This design was run with a modified .lib file in place of the original IHP SG13G2 PDK's. Gate delays, capacitances and power were changed (see the excerpt below), so these are not the results of the original IHP SG13G2. The PDK's .lef, .gds and wire RC files are unchanged.

File: config.mk
export PLATFORM = ihp-sg13g2
export DESIGN_NAME = run_launcher
export DESIGN_NICKNAME = d
export VERILOG_FILES = /design/src/rtl/run_launcher.sv
export SDC_FILE = /design/constraint.sdc
export NUM_CORES = 1
export LEC_CHECK = 0
export ABC_CLOCK_PERIOD_IN_PS = 1100
export BUFFER_PORTS_ARGS = -buffer_cell sg13g2_buf_2
export CAP_MARGIN = 20
export CORE_MARGIN = 30
export CORE_UTILIZATION = 35
export CTS_BUF_LIST = sg13g2_buf_8
export DETAILED_ROUTE_END_ITERATION = 6
export LIB_FILES = /design/modified/sg13g2_stdcell_typ_1p20V_25C.lib
export PLACE_DENSITY = 0.51
export SLEW_MARGIN = 20
export SYNTH_ARGS = -nofsm -noshare
export SYNTH_HDL_FRONTEND = slang
export SYNTH_SLANG_ARGS = --single-unit
File: constraint.sdc
create_clock -name clk -period 1.1 [get_ports clk]
set_clock_uncertainty 0.15 [all_clocks]
set_input_delay 0.055 -clock clk [delete_from_list [all_inputs] [get_ports clk]]
set_output_delay 0.055 -clock clk [all_outputs]
set_load 0.05 [all_outputs]
File: src/rtl/run_launcher.sv
// Host-side launcher: sequences NUM_PROGS req/done runs per start and reports each run length.
// Optional run timeout is compiled in with `define RUN_LAUNCHER_TIMEOUT_EN.
module run_launcher #(
  parameter int NUM_PROGS = 3,
  parameter int REQ_LEN   = 2,
  parameter int CNT_W     = 16,
  parameter int TIMEOUT   = 4096,
  localparam int PW = (NUM_PROGS > 1) ? $clog2(NUM_PROGS) : 1,
  localparam int RW = $clog2(REQ_LEN + 1)
) (
  input  logic             clk,
  input  logic             rst_n,
  input  logic             start,
  input  logic             cpu_done,
  output logic             req,
  output logic [PW-1:0]    prog_sel,
  output logic             busy,
  output logic             run_valid,
  output logic [CNT_W-1:0] run_cycles,
  output logic             all_done,
  output logic             timed_out
);

  typedef enum logic [2:0] {IDLE, REQ, WAIT_LOW, RUN, FINISH} state_t;

`ifdef RUN_LAUNCHER_TIMEOUT_EN
  localparam logic TO_EN = 1'b1;
`else
  localparam logic TO_EN = 1'b0;
`endif

  state_t           state, state_nx;
  logic [RW-1:0]    req_cnt;
  logic [CNT_W-1:0] rc, rc_inc;
  logic             last, to_hit, launch;

  assign rc_inc = (rc == '1) ? rc : rc + 1'b1;
  assign last   = (prog_sel == PW'(NUM_PROGS - 1));
  // TIMEOUT is assumed to fit in the run counter
  assign to_hit = TO_EN && (rc == CNT_W'(TIMEOUT - 1));
  assign launch = ((state == IDLE) || (state == FINISH)) && start;

  always_ff @(posedge clk) begin
    if (!rst_n) state <= IDLE;
    else        state <= state_nx;
  end

  always_comb begin
    state_nx = state;
    case (state)
      IDLE, FINISH: if (start) state_nx = REQ;
      REQ:          if (req_cnt == RW'(1)) state_nx = WAIT_LOW;
      WAIT_LOW: begin
        if (to_hit)         state_nx = FINISH;
        else if (!cpu_done) state_nx = RUN;
      end
      RUN: begin
        if (cpu_done)    state_nx = last ? FINISH : REQ;
        else if (to_hit) state_nx = FINISH;
      end
      default:      state_nx = IDLE;
    endcase
  end

  always_ff @(posedge clk) begin
    if (!rst_n) begin
      req        <= 1'b0;
      prog_sel   <= '0;
      busy       <= 1'b0;
      run_valid  <= 1'b0;
      run_cycles <= '0;
      all_done   <= 1'b0;
      req_cnt    <= '0;
      rc         <= '0;
    end else begin
      run_valid <= 1'b0;
      case (state)
        IDLE, FINISH: begin
          if (start) begin
            req      <= 1'b1;
            busy     <= 1'b1;
            prog_sel <= '0;
            all_done <= 1'b0;
            req_cnt  <= RW'(REQ_LEN);
          end
        end
        REQ: begin
          req_cnt <= req_cnt - 1'b1;
          if (req_cnt == RW'(1)) begin
            req <= 1'b0;
            rc  <= '0;
          end
        end
        WAIT_LOW: begin
          rc <= rc_inc;
          if (to_hit) begin
            busy     <= 1'b0;
            all_done <= 1'b1;
          end
        end
        RUN: begin
          rc <= rc_inc;
          // the completing cycle itself is part of the run length
          if (cpu_done) begin
            run_valid  <= 1'b1;
            run_cycles <= rc_inc;
            if (last) begin
              busy     <= 1'b0;
              all_done <= 1'b1;
            end else begin
              prog_sel <= prog_sel + 1'b1;
              req      <= 1'b1;
              req_cnt  <= RW'(REQ_LEN);
            end
          end else if (to_hit) begin
            busy     <= 1'b0;
            all_done <= 1'b1;
          end
        end
        default: ;
      endcase
    end
  end

`ifdef RUN_LAUNCHER_TIMEOUT_EN
  always_ff @(posedge clk) begin
    if (!rst_n)
      timed_out <= 1'b0;
    else if (launch)
      timed_out <= 1'b0;
    else if (to_hit && ((state == WAIT_LOW) || ((state == RUN) && !cpu_done)))
      timed_out <= 1'b1;
  end
`else
  assign timed_out = 1'b0;
`endif

endmodule

File: ihp-sg13g2_excerpts/config.mk
# Excerpt of ihp-sg13g2/config.mk
# The design's config.mk overrides what is set with ?=.
export DONT_USE_CELLS += \
sg13g2_lgcp_1 \
sg13g2_sighold \
sg13g2_slgcp_1 \
sg13g2_dfrbp_2
export IO_PLACER_V ?= Metal2
export IO_PLACER_H ?= Metal3
export CORE_MARGIN ?= 17.5
export PLACE_DENSITY ?= 0.65
export MIN_ROUTING_LAYER    ?= Metal2
export MAX_ROUTING_LAYER    ?= Metal5
File: ihp-sg13g2_excerpts/tech.lef
# Excerpt of ihp-sg13g2/lef/sg13g2_tech.lef
LAYER Metal2
  TYPE ROUTING ;
  DIRECTION VERTICAL ;
  PITCH 0.48 ;
  WIDTH 0.20 ;
END Metal2
LAYER Metal3
  TYPE ROUTING ;
  DIRECTION HORIZONTAL ;
  PITCH 0.42 ;
  WIDTH 0.20 ;
END Metal3
LAYER Metal4
  TYPE ROUTING ;
  DIRECTION VERTICAL ;
  PITCH 0.48 ;
  WIDTH 0.20 ;
END Metal4
LAYER Metal5
  TYPE ROUTING ;
  DIRECTION HORIZONTAL ;
  PITCH 0.42 ;
  WIDTH 0.20 ;
END Metal5
# Excerpt of ihp-sg13g2/lef/sg13g2_stdcell.lef
SITE CoreSite
  CLASS CORE ;
  SIZE 0.48 BY 3.78 ;
END CoreSite
File: ihp-sg13g2_excerpts/setRC.tcl
# Excerpt of ihp-sg13g2/setRC.tcl
# Resistance in kohm and capacitance in pF, per um of wire. Final timing uses extracted values instead.
set_layer_rc -layer Metal2 -resistance 2.53519E-03 -capacitance 1.69121E-04
set_layer_rc -layer Metal3 -resistance 1.54329E-03 -capacitance 1.82832E-04
set_layer_rc -layer Metal4 -resistance 6.31424E-04 -capacitance 1.66454E-04
set_layer_rc -layer Metal5 -resistance 6.84051E-04 -capacitance 8.57431E-05
set_wire_rc -signal -resistance 2.07259E-03 -capacitance 1.73072E-04
set_wire_rc -clock -resistance 2.48603E-03 -capacitance 1.44812E-04
File: ihp-sg13g2_excerpts/modified/cells.lib
/* modified .lib: these are not the original PDK's values */
/* An excerpt, not the whole library; the values are the modified ones that the flow read. It holds,
   for a selection of cell families, the type with the most total area after synthesis of run 1.
   Some cells of the worst setup path after synthesis of run 1 are included. Some of that path's
   arcs have their delay table, with only the index points near the path's slews and loads. Of an
   arc's conditions, only those that set its delay on the path are kept. The other tables are
   samples, cut to their first index points. Everything else is left out. */
/* /design/modified/sg13g2_stdcell_typ_1p20V_25C.lib (modified) */
library (sg13g2_stdcell_typ_1p20V_25C) {
  delay_model : table_lookup;
  capacitive_load_unit (1,pf);
  leakage_power_unit : "1pW";
  time_unit : "1ns";
  voltage_unit : "1V";
  nom_voltage : 1.2;
  power_lut_template (POWER_7x7ds1) {
    variable_1 : input_transition_time;
    variable_2 : total_output_net_capacitance;
  }
  lu_table_template (TIMING_DELAY_7x7ds1) {
    variable_1 : input_net_transition;
    variable_2 : total_output_net_capacitance;
  }
  power_lut_template (passive_POWER_7x1ds1) {
    variable_1 : input_transition_time;
  }
  cell (sg13g2_a21oi_1) {
    area : 9.072;
    cell_leakage_power : 218.651;
    pin (Y) {
      direction : "output";
      function : "!((A1*A2)+B1)";
      timing () {
        related_pin : "B1";
        timing_sense : negative_unate;
        timing_type : combinational;
        when : "(A1 * !A2)";
        cell_fall (TIMING_DELAY_7x7ds1) {
          index_1 ("0.0186, 0.0966");
          index_2 ("0.001, 0.0234");
          values ( \
            "0.0129114, 0.0431248", \
            "0.0255481, 0.0699033" \
          );
        }
      }
      internal_power () {
        related_pin : "B1";
        rise_power (POWER_7x7ds1) {
          index_1 ("0.0186, 0.0966");
          index_2 ("0.001, 0.0234");
          values ( \
            "0.00388041, 0.00465464", \
            "0.00377756, 0.00422402" \
          );
        }
      }
    }
    pin (A1) {
      direction : "input";
      capacitance : 0.00322489;
    }
    pin (A2) {
      direction : "input";
      capacitance : 0.00326295;
    }
    pin (B1) {
      direction : "input";
      capacitance : 0.00307977;
    }
  }
  cell (sg13g2_and2_1) {
    area : 9.072;
    cell_leakage_power : 328.888;
    pin (X) {
      direction : "output";
      function : "(A*B)";
      timing () {
        related_pin : "A";
        timing_sense : positive_unate;
        timing_type : combinational;
        cell_rise (TIMING_DELAY_7x7ds1) {
          index_1 ("0.0186, 0.0966");
          index_2 ("0.001, 0.0234, 0.039");
          values ( \
            "0.0371266, 0.0756459, 0.10012", \
            "0.0551528, 0.0942172, 0.118648" \
          );
        }
      }
    }
    pin (A) {
      direction : "input";
      capacitance : 0.00310192;
    }
    pin (B) {
      direction : "input";
      capacitance : 0.00309407;
    }
  }
  cell (sg13g2_buf_1) {
    area : 7.2576;
    cell_leakage_power : 164.372;
    pin (X) {
      direction : "output";
      function : "A";
    }
    pin (A) {
      direction : "input";
      capacitance : 0.00316875;
    }
  }
  cell (sg13g2_buf_4) {
    area : 14.5152;
    pin (X) {
      direction : "output";
      function : "A";
      timing () {
        related_pin : "A";
        timing_sense : positive_unate;
        timing_type : combinational;
        cell_fall (TIMING_DELAY_7x7ds1) {
          index_1 ("0.0186, 0.0966, 0.174");
          index_2 ("0.001, 0.0936, 0.156");
          values ( \
            "0.057449, 0.116514, 0.149094", \
            "0.0918575, 0.151851, 0.184575", \
            "0.114563, 0.176475, 0.20917" \
          );
        }
      }
    }
    pin (A) {
      direction : "input";
      capacitance : 0.00518301;
    }
  }
  cell (sg13g2_dfrbpq_1) {
    area : 48.9888;
    cell_leakage_power : 1225.24;
    pin (Q) {
      direction : "output";
      function : "IQ";
      timing () {
        related_pin : "CLK";
        timing_sense : non_unate;
        timing_type : rising_edge;
        cell_rise (TIMING_DELAY_7x7ds1) {
          index_1 ("0.0186, 0.0966, 0.174");
          index_2 ("0.001, 0.0234, 0.039");
          values ( \
            "0.0875347, 0.124071, 0.148328", \
            "0.108574, 0.145433, 0.169755", \
            "0.122949, 0.15974, 0.184056" \
          );
        }
      }
    }
    pin (CLK) {
      direction : "input";
      capacitance : 0.00310204;
      internal_power () {
        rise_power (passive_POWER_7x1ds1) {
          index_1 ("0.0186, 0.0966, 0.174");
          values ( \
            "0.0119305, 0.0115133, 0.0115419" \
          );
        }
      }
    }
    pin (D) {
      direction : "input";
      capacitance : 0.00158997;
    }
    pin (RESET_B) {
      direction : "input";
      capacitance : 0.00569706;
    }
    ff (IQ,IQN) {
      clear : "RESET_B'";
      clocked_on : "CLK";
      next_state : "D";
    }
  }
  cell (sg13g2_inv_1) {
    area : 5.4432;
    cell_leakage_power : 103.325;
    pin (Y) {
      direction : "output";
      function : "!(A)";
      timing () {
        related_pin : "A";
        timing_sense : negative_unate;
        timing_type : combinational;
        cell_rise (TIMING_DELAY_7x7ds1) {
          index_1 ("0.0186, 0.0966, 0.174");
          index_2 ("0.001, 0.0234");
          values ( \
            "0.0189195, 0.0781051", \
            "0.0366467, 0.117189", \
            "0.0455026, 0.148148" \
          );
        }
      }
    }
    pin (A) {
      direction : "input";
      capacitance : 0.00401443;
    }
  }
  cell (sg13g2_mux2_1) {
    area : 18.144;
    cell_leakage_power : 593.677;
    pin (X) {
      direction : "output";
      function : "(!S*A0)+(S*A1)";
      timing () {
        related_pin : "A0";
        timing_sense : positive_unate;
        timing_type : combinational;
        cell_rise (TIMING_DELAY_7x7ds1) {
          index_1 ("0.0186, 0.0966, 0.174");
          index_2 ("0.001, 0.0234");
          values ( \
            "0.0653205, 0.123709", \
            "0.0946831, 0.153347", \
            "0.114664, 0.174066" \
          );
        }
      }
    }
    pin (A0) {
      direction : "input";
      capacitance : 0.00289177;
    }
    pin (A1) {
      direction : "input";
      capacitance : 0.00299999;
    }
    pin (S) {
      direction : "input";
      capacitance : 0.00525232;
    }
  }
  cell (sg13g2_nand3_1) {
    area : 9.072;
    cell_leakage_power : 217.09;
    pin (Y) {
      direction : "output";
      function : "!(A*B*C)";
      timing () {
        related_pin : "A";
        timing_sense : negative_unate;
        timing_type : combinational;
        cell_fall (TIMING_DELAY_7x7ds1) {
          index_1 ("0.0186, 0.0966, 0.174");
          index_2 ("0.001, 0.0234");
          values ( \
            "0.0364616, 0.149602", \
            "0.0576191, 0.180177", \
            "0.0710756, 0.209433" \
          );
        }
      }
    }
    pin (A) {
      direction : "input";
      capacitance : 0.00279338;
    }
    pin (B) {
      direction : "input";
      capacitance : 0.00291921;
    }
    pin (C) {
      direction : "input";
      capacitance : 0.00288979;
    }
  }
  cell (sg13g2_nor2_1) {
    area : 7.2576;
    cell_leakage_power : 138.482;
    pin (Y) {
      direction : "output";
      function : "!(A+B)";
    }
    pin (A) {
      direction : "input";
      capacitance : 0.0031319;
    }
    pin (B) {
      direction : "input";
      capacitance : 0.00300663;
    }
  }
  cell (sg13g2_nor2_2) {
    area : 10.8864;
    pin (Y) {
      direction : "output";
      function : "!(A+B)";
      timing () {
        related_pin : "A";
        timing_sense : negative_unate;
        timing_type : combinational;
        cell_rise (TIMING_DELAY_7x7ds1) {
          index_1 ("0.0186, 0.0966");
          index_2 ("0.001, 0.0234");
          values ( \
            "0.0323036, 0.0870865", \
            "0.051437, 0.112256" \
          );
        }
      }
    }
    pin (A) {
      direction : "input";
      capacitance : 0.00597742;
    }
    pin (B) {
      direction : "input";
      capacitance : 0.00577245;
    }
  }
  cell (sg13g2_o21ai_1) {
    area : 9.072;
    cell_leakage_power : 208.956;
    pin (Y) {
      direction : "output";
      function : "!((A1+A2)*B1)";
      timing () {
        related_pin : "A2";
        timing_sense : negative_unate;
        timing_type : combinational;
        cell_rise (TIMING_DELAY_7x7ds1) {
          index_1 ("0.0186, 0.0966, 0.174");
          index_2 ("0.001, 0.0234");
          values ( \
            "0.0391841, 0.144964", \
            "0.0588913, 0.168835", \
            "0.0727231, 0.192153" \
          );
        }
      }
      internal_power () {
        related_pin : "B1";
        rise_power (POWER_7x7ds1) {
          index_1 ("0.0186, 0.0966, 0.174");
          index_2 ("0.001, 0.0234, 0.039");
          values ( \
            "0.00226124, 0.00294696, 0.00293678", \
            "0.00205646, 0.00263182, 0.00268385", \
            "0.00225444, 0.00243867, 0.00262073" \
          );
        }
      }
    }
    pin (A1) {
      direction : "input";
      capacitance : 0.00404586;
    }
    pin (A2) {
      direction : "input";
      capacitance : 0.00400872;
    }
    pin (B1) {
      direction : "input";
      capacitance : 0.00385156;
    }
  }
  cell (sg13g2_or2_1) {
    area : 9.072;
    cell_leakage_power : 140.172;
    pin (X) {
      direction : "output";
      function : "(A+B)";
    }
    pin (A) {
      direction : "input";
      capacitance : 0.00286375;
    }
    pin (B) {
      direction : "input";
      capacitance : 0.00266466;
    }
  }
  cell (sg13g2_or4_1) {
    area : 14.5152;
    pin (X) {
      direction : "output";
      function : "(A+B+C+D)";
      timing () {
        related_pin : "B";
        timing_sense : positive_unate;
        timing_type : combinational;
        cell_fall (TIMING_DELAY_7x7ds1) {
          index_1 ("0.0186, 0.0966");
          index_2 ("0.001, 0.0234");
          values ( \
            "0.125114, 0.185098", \
            "0.143417, 0.203509" \
          );
        }
      }
    }
    pin (A) {
      direction : "input";
      capacitance : 0.00300191;
    }
    pin (B) {
      direction : "input";
      capacitance : 0.00289669;
    }
    pin (C) {
      direction : "input";
      capacitance : 0.00285869;
    }
    pin (D) {
      direction : "input";
      capacitance : 0.00276346;
    }
  }
  cell (sg13g2_tiehi) {
    area : 7.2576;
    cell_leakage_power : 141.681;
    pin (L_HI) {
      direction : "output";
      function : "1";
    }
  }
  cell (sg13g2_xnor2_1) {
    area : 14.5152;
    cell_leakage_power : 231.773;
    pin (Y) {
      direction : "output";
      function : "!(A^B)";
      timing () {
        related_pin : "A";
        timing_sense : non_unate;
        timing_type : combinational;
        cell_rise (TIMING_DELAY_7x7ds1) {
          index_1 ("0.0186, 0.0966, 0.174");
          index_2 ("0.001, 0.0234");
          values ( \
            "0.028286, 0.0969358", \
            "0.0426077, 0.113663", \
            "0.0515045, 0.128111" \
          );
        }
      }
    }
    pin (A) {
      direction : "input";
      capacitance : 0.00736454;
    }
    pin (B) {
      direction : "input";
      capacitance : 0.00666569;
    }
  }
}
The following results are with the modified .lib, not the original.
Yosys cells after proc, flatten, opt, wreduce, memory -nomap -nowiden
Cells that the tools add are included.
{"block": "word_totals", "regBits": 43, "input_bits": 4, "output_inout_bits": 23}
{"block": "classes", "n_mux": 30, "eq_ne": 13, "n_reduce_logical": 14, "n_addsub": 3}
{"cell": "2-to-1 mux 16 bit", "count": 2}
{"cell": "case mux 16 bit (2 select lines)", "count": 1}
{"cell": "adder 16 x 1 -> 16 bit, second input constant", "count": 1}
{"cell": "== test 16 bit, second input constant", "count": 1}
{"cell": "AND reduction 4 bit", "count": 4}
{"cell": "2-to-1 mux 3 bit", "count": 5}
{"cell": "2-to-1 mux 2 bit", "count": 6}
{"cell": "!= test 2 bit, second input constant", "count": 6}
{"cell": "case mux 3 bit (4 select lines)", "count": 1}
{"cell": "2-to-1 mux 1 bit", "count": 10}
{"cell": "== test 3 x 2 -> 1 bit, second input constant", "count": 2}
{"cell": "case mux 2 bit (3 select lines)", "count": 1}
{"cell": "AND reduction 2 bit", "count": 3}
{"cell": "AND reduction 5 bit", "count": 1}
{"cell": "case mux 1 bit (2 select lines)", "count": 2}
{"cell": "case mux 2 bit (2 select lines)", "count": 1}
{"cell": "nonzero test 2 bit", "count": 2}
{"cell": "OR reduction 2 bit", "count": 2}
{"cell": "== test 3 x 1 -> 1 bit, second input constant", "count": 1}
{"cell": "== test 3 bit, second input constant", "count": 1}
{"cell": "logical NOT 3 bit", "count": 1}
{"cell": "case mux 1 bit (3 select lines)", "count": 1}
{"cell": "nonzero test 3 bit", "count": 1}
{"cell": "adder 2 x 1 -> 2 bit, second input constant", "count": 1}
{"cell": "other kinds (3)", "count": 3}

Logic depth before layout (Yosys ltp)
Gate-level depths: netlist of run 1.
{"block": "logic_depth", "depth_word": 4, "ltp_mapped": 7, "depth_no_buf": 5}

Worst setup path after synthesis of run 1
No wires, ideal clock.
{"block": "synth_timing", "kind": "reg-to-reg", "from": "register rc[0]", "to": "register rc[9]", "setup_time_ns": 0.069, "stages_incl_launch_ff": 8, "t_arrival_ns": 0.731, "synth_period_minus_slack_ns": 0.950, "path_buffers": 2, "setup_slack_ns": 0.150, "required_time_ns": 0.881, "cell_sequence": "dfrbpq_1 -> nand3_1 -> buf_4 -> or4_1 -> nor2_2 -> buf_8 -> a21oi_1 -> o21ai_1"}
{"block": "synth_between", "elab_chain_cells": 3, "word_cells_on_any_way": 4, "classes_between": "1 x add/sub; 1 x eq/ne; 2 x mux"}
{"item": "start, declared", "line": "34", "source": "logic [CNT_W-1:0] rc, rc_inc;"}
{"item": "start signal, assigned", "line": "95", "source": "rc <= rc_inc;"}
{"item": "start signal, assigned", "line": "102", "source": "rc <= rc_inc;"}
{"item": "adder 16 x 1 -> 16 bit or == test 16 bit (tied branches)", "line": "37", "source": "assign rc_inc = (rc == '1) ? rc : rc + 1'b1;"}
{"item": "2-to-1 mux 16 bit *", "line": "37"}
{"item": "case mux 16 bit (2 select lines) *", "line": "77", "source": "case (state)"}
Every way passes the cells marked *; elsewhere a longest branch is shown, timed or not.
A chain may end at the register's enable or synchronous reset.

Worst setup path after layout of run 1
{"block": "layout_timing", "from": "input start", "to": "register state[0]"}
{"block": "layout_between", "elab_chain_cells": 2}
{"item": "start, declared", "line": "13", "source": "input logic start,"}
{"item": "!= test 2 bit (no source line)"}
{"item": "AND reduction 4 bit (no source line)"}
{"item": "end signal, assigned", "line": "45", "source": "else state <= state_nx;"}
{"item": "end, declared", "line": "32", "source": "state_t state, state_nx;"}
No other way between the ends.

Cells and area after synthesis of run 1, for the excerpt's cell types
{"lib_cell": "dfrbpq_1", "count": 43, "area_um2": 2106.5}
{"lib_cell": "a21oi_1", "count": 39, "area_um2": 353.8}
{"lib_cell": "o21ai_1", "count": 34, "area_um2": 308.4}
{"lib_cell": "nor2_1", "count": 24, "area_um2": 174.2}
{"lib_cell": "nand3_1", "count": 16, "area_um2": 145.2}
{"lib_cell": "xnor2_1", "count": 6, "area_um2": 87.1}
{"lib_cell": "inv_1", "count": 15, "area_um2": 81.6}
{"lib_cell": "buf_1", "count": 9, "area_um2": 65.3}
{"lib_cell": "and2_1", "count": 6, "area_um2": 54.4}
{"lib_cell": "or2_1", "count": 3, "area_um2": 27.2}
{"lib_cell": "nor2_2", "count": 2, "area_um2": 21.8}
{"lib_cell": "mux2_1", "count": 1, "area_um2": 18.1}
{"lib_cell": "buf_4", "count": 1, "area_um2": 14.5}
{"lib_cell": "or4_1", "count": 1, "area_um2": 14.5}
{"lib_cell": "tiehi", "count": 1, "area_um2": 7.3}
{"lib_cell": "types not in the excerpt (19)", "count": 78, "area_um2": 818.1}
{"lib_cell": "total", "count": 279, "area_um2": 4298.2}

Cell delays on the worst setup path before layout of run 1
No wires, ideal clock.
{"block": "synth_launch", "kind": "reg-to-reg", "launch_clock_arrival_ns": 0.0000}
{"lib_cell": "dfrbpq_1", "pins": "CLK->Q", "edge_in_out": "rise->rise", "input_transition_ns": 0.0000, "load_pF": 0.0239, "cell_delay_ns": 0.1198}
{"lib_cell": "nand3_1", "pins": "A->Y", "edge_in_out": "rise->fall", "input_transition_ns": 0.0590, "load_pF": 0.0050, "cell_delay_ns": 0.0683}
{"lib_cell": "buf_4", "pins": "A->X", "edge_in_out": "fall->fall", "input_transition_ns": 0.0594, "load_pF": 0.0364, "cell_delay_ns": 0.0983}
{"lib_cell": "or4_1", "pins": "B->X", "edge_in_out": "fall->fall", "input_transition_ns": 0.0398, "load_pF": 0.0210, "cell_delay_ns": 0.1838}
{"lib_cell": "nor2_2", "pins": "A->Y", "edge_in_out": "fall->rise", "input_transition_ns": 0.0692, "load_pF": 0.0206, "cell_delay_ns": 0.0959}
{"lib_cell": "buf_8", "pins": "A->X", "edge_in_out": "rise->rise", "input_transition_ns": 0.0872, "load_pF": 0.0324, "cell_delay_ns": 0.0934}
{"lib_cell": "a21oi_1", "pins": "B1->Y", "edge_in_out": "rise->fall", "input_transition_ns": 0.0299, "load_pF": 0.0070, "cell_delay_ns": 0.0234}
{"lib_cell": "o21ai_1", "pins": "A2->Y", "edge_in_out": "fall->rise", "input_transition_ns": 0.0432, "load_pF": 0.0016, "cell_delay_ns": 0.0482}
{"block": "synth_path_end", "t_arrival_ns": 0.7312, "required_time_ns": 0.8811, "setup_slack_ns": 0.1500}

The following results are with the modified .lib, not the original.
==> parameters.txt, run 1 <==
Parameter                              Value

Outcome
  Status    completed

Synth
  Portion of netlist area occupied by mux cells    0.00422
  Post-synthesis share of cell area spent on xor and xnor gates    0.0304
  Post-synthesis cell count    279
  Yosys warning count    1
  Post-synthesis cell type with the largest combined area    sg13g2_dfrbpq_1
  Combinational family with the most area after synthesis    simple AND/OR/NAND/NOR gates
  Fraction of synthesized cell area taken by the top area cell type    0.490
  Basic-gate share of the synthesized area counting and, or, nand and nor cells    0.235
  Area of the mapped netlist    4300 um^2
  Area fraction in compound gates after synthesis    0.192
  Largest cells by area after synthesis    sg13g2_dfrbpq_1 49%, sg13g2_a21oi_1 8.2%, sg13g2_o21ai_1 7.2%, sg13g2_nor2_1 4.1%, sg13g2_nand3_1 3.4%
  Yosys cell types    34
  Sequential share of the synthesized area    0.490
  Primary flip-flop cell chosen by synthesis mapping    sg13g2_dfrbpq_1
  Total of flip-flops plus latches after synthesis    43
  Avg Inst Size Synth    15.4 um^2

Critical path
  Required arrival time at the worst endpoint    1.06 ns
  Launching element of the worst setup path    start
  Start of the worst register-to-register path    rc[7]
  Type of destination of the critical path    flip-flop
  Arrival time of the worst setup path    1.01 ns
  Worst setup SP type    input pin
  Critical R2R Capture    run_cycles[5]
  Category of the critical setup timing path    in2reg
  Crit path capture    state[0]
  Cells on worst reg2reg path    6
  Crit path max fanout    3
  Minimum setup slack among reg-to-reg paths    0.06 ns

Floorplan
  Top-Level Pins    27
  Rows    29
  Vertical die dimension    171 um
  Effective utilization at floorplan    0.355
  Core Footprint    12100 um^2
  Well tap count    0
  DIE AREA    29200 um^2
  Chip width    171 um

Detailed routing
  First-iteration detailed-routing DRC count    77
  Overall via count from detail_route    2185
  Metal4 wire len    220 um
  1st-pass router iterations    4
  Metal2 WL    4800 um
  Post-DRT Antenna Nets    0
  Length of routed Metal3 wiring    4010 um
  Number of design rule violations left after detail routing    0
  Routed length per placed instance    23.5 um
  Post-Route WL    9030 um
  Post-detailed-route via-to-cell ratio    5.68

Place
  Setup WS pre-CTS    0.0454 ns
  Count of input and output buffers    25
  Number of placed cells counting well taps    365
  Sum of net half-perimeters after detailed placement    6960 um
  Total placed instance area    4980 um^2
  RePlAce Congestion    0.475

Global routing
  Pin count of the biggest net entering global routing    9
  First-pass GRT wire length    14500 um
  Vias in the first global route    2226
  Total Routing Usage GR    0.0443
  Antenna violations before repair    0
  Grt ovf    0

Final layout
  Top library cells by usage in the layout, fill and taps aside    43 x sg13g2_dfrbpq_1, 43 x sg13g2_tiehi, 39 x sg13g2_a21oi_1
  Final layout net count    386
  Layout Cells excl Fill    385
  Fraction of layout cells with a size suffix above 1    0.132
  Fin util    0.441
  Diode insertion count for antenna repair    0
  Layout Area Growth over Synthesis    24.2%
  Number of filler cells placed in the layout    787
  Final Cell Area    5340 um^2

Clock network
  Clock root buffer master    sg13g2_buf_8
  Max H-tree Level    3
  Clock insertion delay at the later pin of the skew report    0.18 ns
  Max Buffers Root-to-Sink    2
  Clk sink count    43
  Clock transition at the registers of the reported paths    0.03 ns
  Number of buffers created by CTS    9
  TritonCTS clock tree    built

Timing
  Least-Margin Pin Slew    0.268 ns
  Final Cycle Share    0.950
  Final Hold Violating Endpoints    0
  Slew Limit Fails    0
  Max frequency    957 MHz
  Pins over their fanout limit    0
  Setup tns final    0 ns
  Slack of the critical path    0.0553 ns
  Post-route worst hold slack    0.0208 ns
  Final count of negative-setup-slack endpoints    0
  RSZ-0062 raised after global routing    no
  Relative max-transition margin    0.893
  Min Clock Period, post-route    1.04 ns

Power
  Pwr Density    714 nW/um^2
  Clock network fraction of total power    0.330
  Cell Int Power    3.18 mW
  Switch Pwr    0.626 mW
  Switching portion of total power    0.164
  Sequential fraction of design power    0.612
  Reported leakage power    1030 nW
  Maximum vdd drop    0.00550 V
  Relative contribution of combinational cells to total power    0.058
  Power Total    3.81 mW

Worst hold path
  Worst min-delay path category    in2reg

Job
  Max-cap violations    0
[repair_timing]
action	in CTS	in global routing
resized for setup	0	8
endpoints found under the setup margin	0	15
hold buffers	4	0
hold endpoints to repair	11	0
setup buffers	0	2
[cell type report]
cell class              count  area (um^2)  area share
clock buffers               9          212      0.0398
clock inverters             5         27.2     0.00510
inverters                  15         81.6      0.0153
multi-input cells         207         2010       0.377
flip-flops and latches     43         2110       0.395
tie cells                  44          319      0.0598
repair buffers             62          581       0.109
[how the worst min path moves through the flow]
stage / start / cells past startpoint / endpoint
3_3_place_gp: run_cycles[14] / 2 / run_cycles[14]
2_1_floorplan: rst_n / 2 / rc[1]
5_1_grt: cpu_done / 6 / req_cnt[0]
6_report: cpu_done / 6 / req_cnt[0]
3_5_place_dp: run_cycles[14] / 2 / run_cycles[14]
4_1_cts: cpu_done / 6 / req_cnt[0]
[kinds of logic (layout without fill, tap and decap cells)]
group / after synthesis / after routing
DFF: 43 / 43
other: 2 / 44
muxes: 1 / 1
and+or+nand+nor: 111 / 111
buffers and inverters: 27 / 91
xor gates and xnor gates: 9 / 9
AOI/OAI and AO/OA: 86 / 86
[routing by layer]
| metal | track usage | part of all wire |
|---|---|---|
| Metal4 | 0 | 0.024 |
| Metal2 | 0.113 | 0.53 |
| Metal3 | 0.0693 | 0.44 |
| Metal5 | 0 | 0 |
[power groups by stage]
| stage | logic (mW) | registers (mW) | clock network [mW] |
|---|---|---|---|
| global route | 0.241 | 2.33 | 1.35 |
| global placement | 0.206 | 2.35 | 0 |
| detailed placement | 0.206 | 2.35 | 0 |
| CTS | 0.218 | 2.33 | 1.29 |
| finish | 0.219 | 2.33 | 1.26 |
| floorplan | 0.140 | 2.37 | 0 |
[worst max-delay path, stage by stage]
cell and delay [ns]:
sg13g2_dlygate4sd3_1 0.32, sg13g2_buf_2 0.07, sg13g2_nor2_1 0.04, sg13g2_a21oi_1 0.04, sg13g2_dlygate4sd3_1 0.34, sg13g2_nand4_1 0.09
sg13g2_a21oi_1 0.05
[synthesized netlist by cell type, types with 5 or more instances]
cell and number:
sg13g2_nand4_1 5, sg13g2_o21ai_1 34, sg13g2_nand2_1 15, sg13g2_buf_1 9, sg13g2_inv_1 15, sg13g2_nor3_1 12
sg13g2_nor2_1 24, sg13g2_nand3_1 16, sg13g2_a21o_1 7, sg13g2_dfrbpq_1 43, sg13g2_xnor2_1 6, sg13g2_and2_1 6
sg13g2_a21oi_1 39, sg13g2_nor2b_1 5, sg13g2_nand2b_1 9
[flip-flops by register name, summed over array words and instances, names as in the netlist, 2 cells and up]
| register | flops |
|---|---|
| run_cycles | 16 |
| state | 3 |
| prog_sel | 2 |
| req_cnt | 2 |
| rc | 16 |
(Power assumes the default switching activity.)
==> run 2, diff against run 1 <==
REMOVE_ABC_BUFFERS = 1   (was unset)
The following results are with the modified .lib, not the original.
==> parameters.txt, run 2 (synthesis gave the netlist of run 1 again) <==
Parameter                              Value

Timing
  Max frequency    952 MHz (-0.56%)
  Least-Margin Pin Slew    0.265 ns (-0.00284 ns)
  Final Cycle Share    0.955 (+0.00533)
  Relative max-transition margin    0.894 (+0.00113)
  RSZ-0062 raised after global routing    yes
  Slew Limit Fails    0 (unchanged)
  Final count of negative-setup-slack endpoints    0 (unchanged)
  Pins over their fanout limit    0 (unchanged)
  Setup tns final    0 ns (unchanged)
  Final Hold Violating Endpoints    0 (unchanged)
  Post-route worst hold slack    0.0228 ns (+0.00203 ns)
  Min Clock Period, post-route    1.05 ns (+0.00587 ns)

Power
  Pwr Density    718 nW/um^2 (+0.67%)
  Maximum vdd drop    0.00552 V (+0.35%)
  Reported leakage power    1030 nW (-0.33%)

Floorplan
  Core Footprint    12100 um^2 (unchanged)
  Chip width    171 um (unchanged)
  Top-Level Pins    27 (unchanged)
  Rows    29 (unchanged)
  Effective utilization at floorplan    0.355 (unchanged)
  Well tap count    0 (unchanged)
  Vertical die dimension    171 um (unchanged)
  DIE AREA    29200 um^2 (unchanged)

Critical path
  Worst setup SP type    flip-flop
  Category of the critical setup timing path    reg2reg
  Required arrival time at the worst endpoint    1.06 ns (about the same)
  Cells on worst reg2reg path    6 (unchanged)
  Crit path max fanout    8 (+5)
  Type of destination of the critical path    flip-flop
  Arrival time of the worst setup path    1.01 ns (about the same)

Detailed routing
  Metal2 WL    4620 um (-3.8%)
  Number of design rule violations left after detail routing    0 (unchanged)
  Overall via count from detail_route    2170 (-0.69%)
  Post-DRT Antenna Nets    0 (unchanged)
  Post-detailed-route via-to-cell ratio    5.61 (-1.2%)
  First-iteration detailed-routing DRC count    83 (+7.8%)
  1st-pass router iterations    4 (unchanged)
  Routed length per placed instance    22.7 um (-3.4%)
  Post-Route WL    8770 um (-2.9%)
  Metal4 wire len    72 um (-67%)
  Length of routed Metal3 wiring    4070 um (+1.6%)

Clock network
  Clock root buffer master    sg13g2_buf_8
  TritonCTS clock tree    built
  Max H-tree Level    3 (unchanged)
  Number of buffers created by CTS    9 (unchanged)
  Clk sink count    43 (unchanged)
  Clock transition at the registers of the reported paths    0.03 ns (about the same)
  Clock insertion delay at the later pin of the skew report    0.18 ns (about the same)
  Max Buffers Root-to-Sink    2 (unchanged)

Final layout
  Registers with the most flip-flops    rc: 16 flops, run_cycles: 16 flops, state: 3 flops
  Fraction of layout cells with a size suffix above 1    0.111 (-0.0214)
  Diode insertion count for antenna repair    0 (unchanged)
  Layout Area Growth over Synthesis    23.0%
  Top library cells by usage in the layout, fill and taps aside    43 x sg13g2_dfrbpq_1, 43 x sg13g2_tiehi, 39 x sg13g2_a21oi_1
  Final layout net count    388 (+0.52%)
  Final Cell Area    5290 um^2 (-0.92%)
  Number of filler cells placed in the layout    810 (+2.9%)
  Fin util    0.437 (-0.00405)

Job
  Max-cap violations    0 (unchanged)

Global routing
  Grt ovf    0 (unchanged)
  Pin count of the biggest net entering global routing    9 (unchanged)
  Vias in the first global route    2348 (+5.5%)
  Metal3 Resource Use GR    0.0713 (+0.00205)
  Metal2 demand-to-capacity share in global routing    0.104 (-0.00867)
  Global routing usage on Metal4    0 (unchanged)
  Antenna violations before repair    0 (unchanged)
  First-pass GRT wire length    14100 um (-2.2%)
  Total Routing Usage GR    0.0430 (-0.00133)
  Layer with the highest usage    Metal2

Worst hold path
  Worst min-delay path category    reg2reg
  Worst hold stages    2 (-4)

Outcome
  Status    completed

Place
  Sum of net half-perimeters after detailed placement    6840 um (-1.6%)
  Count of input and output buffers    25 (unchanged)
  Total placed instance area    4980 um^2 (-0.15%)
  RePlAce Congestion    0.469 (-1.1%)
run 2: changes by cell type in the layout (fill, tap and decap cells not counted), sizes merged:
| cell | delta |
|---|---|
| buf | +3 |
| dlygate4sd3 | -1 |
run 2: metrics by stage:
stage | total power, mW | cells | setup slack, ns
4_1_cts | 3.83 | 386 | 0.0261
3_5_place_dp | 2.56 | 369 | 0.0433
5_1_grt | 3.92 | 387 | -0.0190
3_3_place_gp | 2.56 | 369 | 0.0682
6_report | 3.80 | 387 | 0.0494
2_1_floorplan | 2.50 | 309 | -0.00554
run 2: path summary, 6_finish.rpt:
check / end / startpoint / slack [ns]
hold reg to reg: run_cycles[13] / run_cycles[13] / 0.02
setup reg to reg: run_cycles[5] / rc[0] / 0.05
hold / removal: run_cycles[13] / run_cycles[13] / 0.02
setup / recovery: run_cycles[5] / rc[0] / 0.05
run 2: power by group:
group          total [mW]  switching [mW]  internal, mW
Sequential           2.33          0.0155          2.32
Combinational       0.214           0.121        0.0938
Clock                1.25           0.485         0.765
run 2: area by class of cell:
class | count | area (um^2) | share of cell area
sequential | 43 | 2110 | 0.398
timing repair buffer | 64 | 555 | 0.105
clock inverter | 5 | 27.2 | 0.00515
inverter | 15 | 81.6 | 0.0154
clock buffer | 9 | 212 | 0.0401
tie | 44 | 319 | 0.0604
multi-input combinational | 207 | 1990 | 0.376
run 2: metal layers:
metal	up-vias	share of wire
Metal5	-	0
Metal4	0	0.0082
Metal3	13	0.46
Metal2	971	0.53
Metal1	1186	-
run 2: what timing repair did:
action / 4_1_cts / 5_1_grt
endpoints found under the setup margin: 0 / 15
hold buffers: 3 / 0
endpoints found under the hold margin: 8 / 0
gates resized for setup: 0 / 5
setup buffers: 0 / 1
run 2: worst max-delay path: stages (launching register included):
cell             delay, ns
sg13g2_dfrbpq_1       0.14
sg13g2_nand3_1        0.16
sg13g2_or4_1          0.20
sg13g2_nor2_2         0.08
sg13g2_buf_4          0.12
sg13g2_nand3b_1       0.06
sg13g2_nor2b_1        0.07
==> run 3, diff against run 2 <==
PLACE_DENSITY = 0.59   (was 0.51)
The following results are with the modified .lib, not the original.
==> parameters.txt, run 3 (synthesis gave the netlist of run 1 again) <==
Parameter                              Value

Detailed routing
  Post-Route WL    8620 um (-1.7%)
  Number of design rule violations left after detail routing    0 (unchanged)
  Overall via count from detail_route    2164 (-0.28%)
  Metal2 WL    4810 um (+4.2%)
  1st-pass router iterations    4 (unchanged)
  Length of routed Metal3 wiring    3680 um (-9.7%)
  Post-DRT Antenna Nets    0 (unchanged)
  Post-detailed-route via-to-cell ratio    5.61 (about the same)
  Routed length per placed instance    22.3 um (-1.4%)
  First-iteration detailed-routing DRC count    124 (+49%)
  Highest routed layer    Metal4
  Metal4 wire len    129 um (+79%)

Timing
  Setup tns final    0 ns (unchanged)
  Slack of the critical path    0.0283 ns (-0.0211 ns)
  Final count of negative-setup-slack endpoints    0 (unchanged)
  Least-Margin Pin Slew    0.237 ns (-0.0278 ns)
  Slew Limit Fails    0 (unchanged)
  RSZ-0062 raised after global routing    yes
  Relative max-transition margin    0.905 (+0.0111)
  Pins over their fanout limit    0 (unchanged)
  Min Clock Period, post-route    1.07 ns (+0.0211 ns)
  Final Hold Violating Endpoints    0 (unchanged)
  Final Cycle Share    0.974 (+0.0192)
  Max frequency    933 MHz (-2.0%)

Final layout
  Top library cells by usage in the layout, fill and taps aside    43 x sg13g2_dfrbpq_1, 43 x sg13g2_tiehi, 39 x sg13g2_a21oi_1
  Diode insertion count for antenna repair    0 (unchanged)
  Final Cell Area    5290 um^2 (unchanged)
  Layout Area Growth over Synthesis    23.0% (unchanged)
  Number of filler cells placed in the layout    780 (-3.7%)
  Final layout net count    387 (-0.26%)
  Registers with the most flip-flops    rc: 16 flops, run_cycles: 16 flops, state: 3 flops
  Register area    2110 um^2 (unchanged)
  Fin util    0.437 (unchanged)
  Area occupied by multi-input gates    1980 um^2 (-0.18%)
  Fraction of layout cells with a size suffix above 1    0.127 (+0.0158)

Global routing
  Grt ovf    0 (unchanged)
  Pin count of the biggest net entering global routing    9 (unchanged)
  First-pass GRT wire length    13600 um (-3.7%)
  Total Routing Usage GR    0.0415 (-0.00150)
  Antenna violations before repair    0 (unchanged)
  Vias in the first global route    2198 (-6.4%)

Critical path
  Category of the critical setup timing path    reg2reg
  Required arrival time at the worst endpoint    1.06 ns (about the same)
  Minimum setup slack among reg-to-reg paths    0.03 ns (-0.02 ns)
  Type of destination of the critical path    flip-flop
  Cells on worst reg2reg path    6 (unchanged)
  Arrival time of the worst setup path    1.03 ns (+0.02 ns)
  Start of the worst register-to-register path    rc[0]
  Crit path max fanout    8 (unchanged)
  Worst setup SP type    flip-flop
  Critical R2R Capture    rc[6]

Place
  Total placed instance area    4970 um^2 (about the same)
  Count of input and output buffers    25 (unchanged)
  Setup WS pre-CTS    0.0557 ns (+0.0124 ns)
  RePlAce Congestion    0.472 (+0.64%)
  Sum of net half-perimeters after detailed placement    6610 um (-3.5%)

Clock network
  Clk sink count    43 (unchanged)
  Number of buffers created by CTS    9 (unchanged)
  TritonCTS clock tree    built
  Clock insertion delay at the later pin of the skew report    0.18 ns (about the same)
  Max Buffers Root-to-Sink    2 (unchanged)
  Clock transition at the registers of the reported paths    0.03 ns (about the same)
  Max H-tree Level    3 (unchanged)
  Clock root buffer master    sg13g2_buf_8

Power
  Clock network fraction of total power    0.329 (about the same)
  Reported leakage power    1040 nW (+1.5%)
  Maximum vdd drop    0.00998 V (+81%)
  Cell Int Power    3.18 mW (+0.16%)
  Switch Pwr    0.619 mW (-0.43%)
  Sequential fraction of design power    0.614 (about the same)
  Pwr Density    719 nW/um^2 (about the same)
  Relative contribution of combinational cells to total power    0.057 (about the same)
  Switching portion of total power    0.163 (-0.000807)

Floorplan
  Well tap count    0 (unchanged)
  Rows    29 (unchanged)
  Effective utilization at floorplan    0.355 (unchanged)
  Core Footprint    12100 um^2 (unchanged)
  Chip width    171 um (unchanged)
  Top-Level Pins    27 (unchanged)
  Vertical die dimension    171 um (unchanged)
  DIE AREA    29200 um^2 (unchanged)

Worst hold path
  Min-Delay Startpoint    all_done
  Hold Path End    all_done
  Worst hold stages    2 (unchanged)
  Worst min-delay path category    reg2reg

Job
  Max-cap violations    0 (unchanged)

Outcome
  Status    completed
-- run 3: area by class of cell --
cell class / count / area share
flip-flops and latches: 43 / 0.398
multi-input cells: 207 / 0.375
repair buffers: 63 / 0.106
tie cells: 44 / 0.0604
clock buffers: 9 / 0.0401
inverters: 15 / 0.0154
clock inverters: 5 / 0.00515
-- run 3: per-layer routing --
| metal | track usage | vias up |
|---|---|---|
| Metal5 | 0 | - |
| Metal4 | 0 | 0 |
| Metal3 | 0.0633 | 28 |
| Metal2 | 0.107 | 954 |
| Metal1 | - | 1182 |
-- run 3: worst max-delay path by stage --
stage	start	end	cells past startpoint
after floorplan	state[1]	prog_sel[1]	4
after global placement	rc[0]	rc[6]	6
after detailed placement	rc[0]	rc[7]	6
after CTS	state[1]	state[0]	6
after global routing	rc[0]	rc[6]	6
final	rc[0]	rc[6]	6
-- run 3: timing repair --
action | in CTS | in global routing
setup endpoints to repair | 0 | 12
hold buffers | 4 | 0
hold endpoints to repair | 10 | 0
resized for setup | 0 | 3
setup buffers | 0 | 1
-- run 3: power groups by stage --
stage	Sequential, mW	Combinational, mW	Clock, mW
3_5_place_dp	2.35	0.204	0
3_3_place_gp	2.35	0.203	0
5_1_grt	2.33	0.238	1.34
2_1_floorplan	2.37	0.129	0
6_report	2.33	0.218	1.25
4_1_cts	2.33	0.217	1.28
-- run 3: through the flow --
stage	power [mW]	hold slack, ns	instances
2_1_floorplan	2.50	-0.0474	309
6_report	3.80	0.0248	386
5_1_grt	3.91	0.0432	386
3_5_place_dp	2.56	0.0227	367
3_3_place_gp	2.56	0.0189	367
4_1_cts	3.83	0.0269	385
-- run 3: critical path, cell delays in order, from the launching register on --
cell,delay (ns)
sg13g2_dfrbpq_1,0.14
sg13g2_nand3_1,0.17
sg13g2_buf_1,0.17
sg13g2_nor3_1,0.23
sg13g2_o21ai_1,0.07
sg13g2_a22oi_1,0.05
sg13g2_a21oi_1,0.03
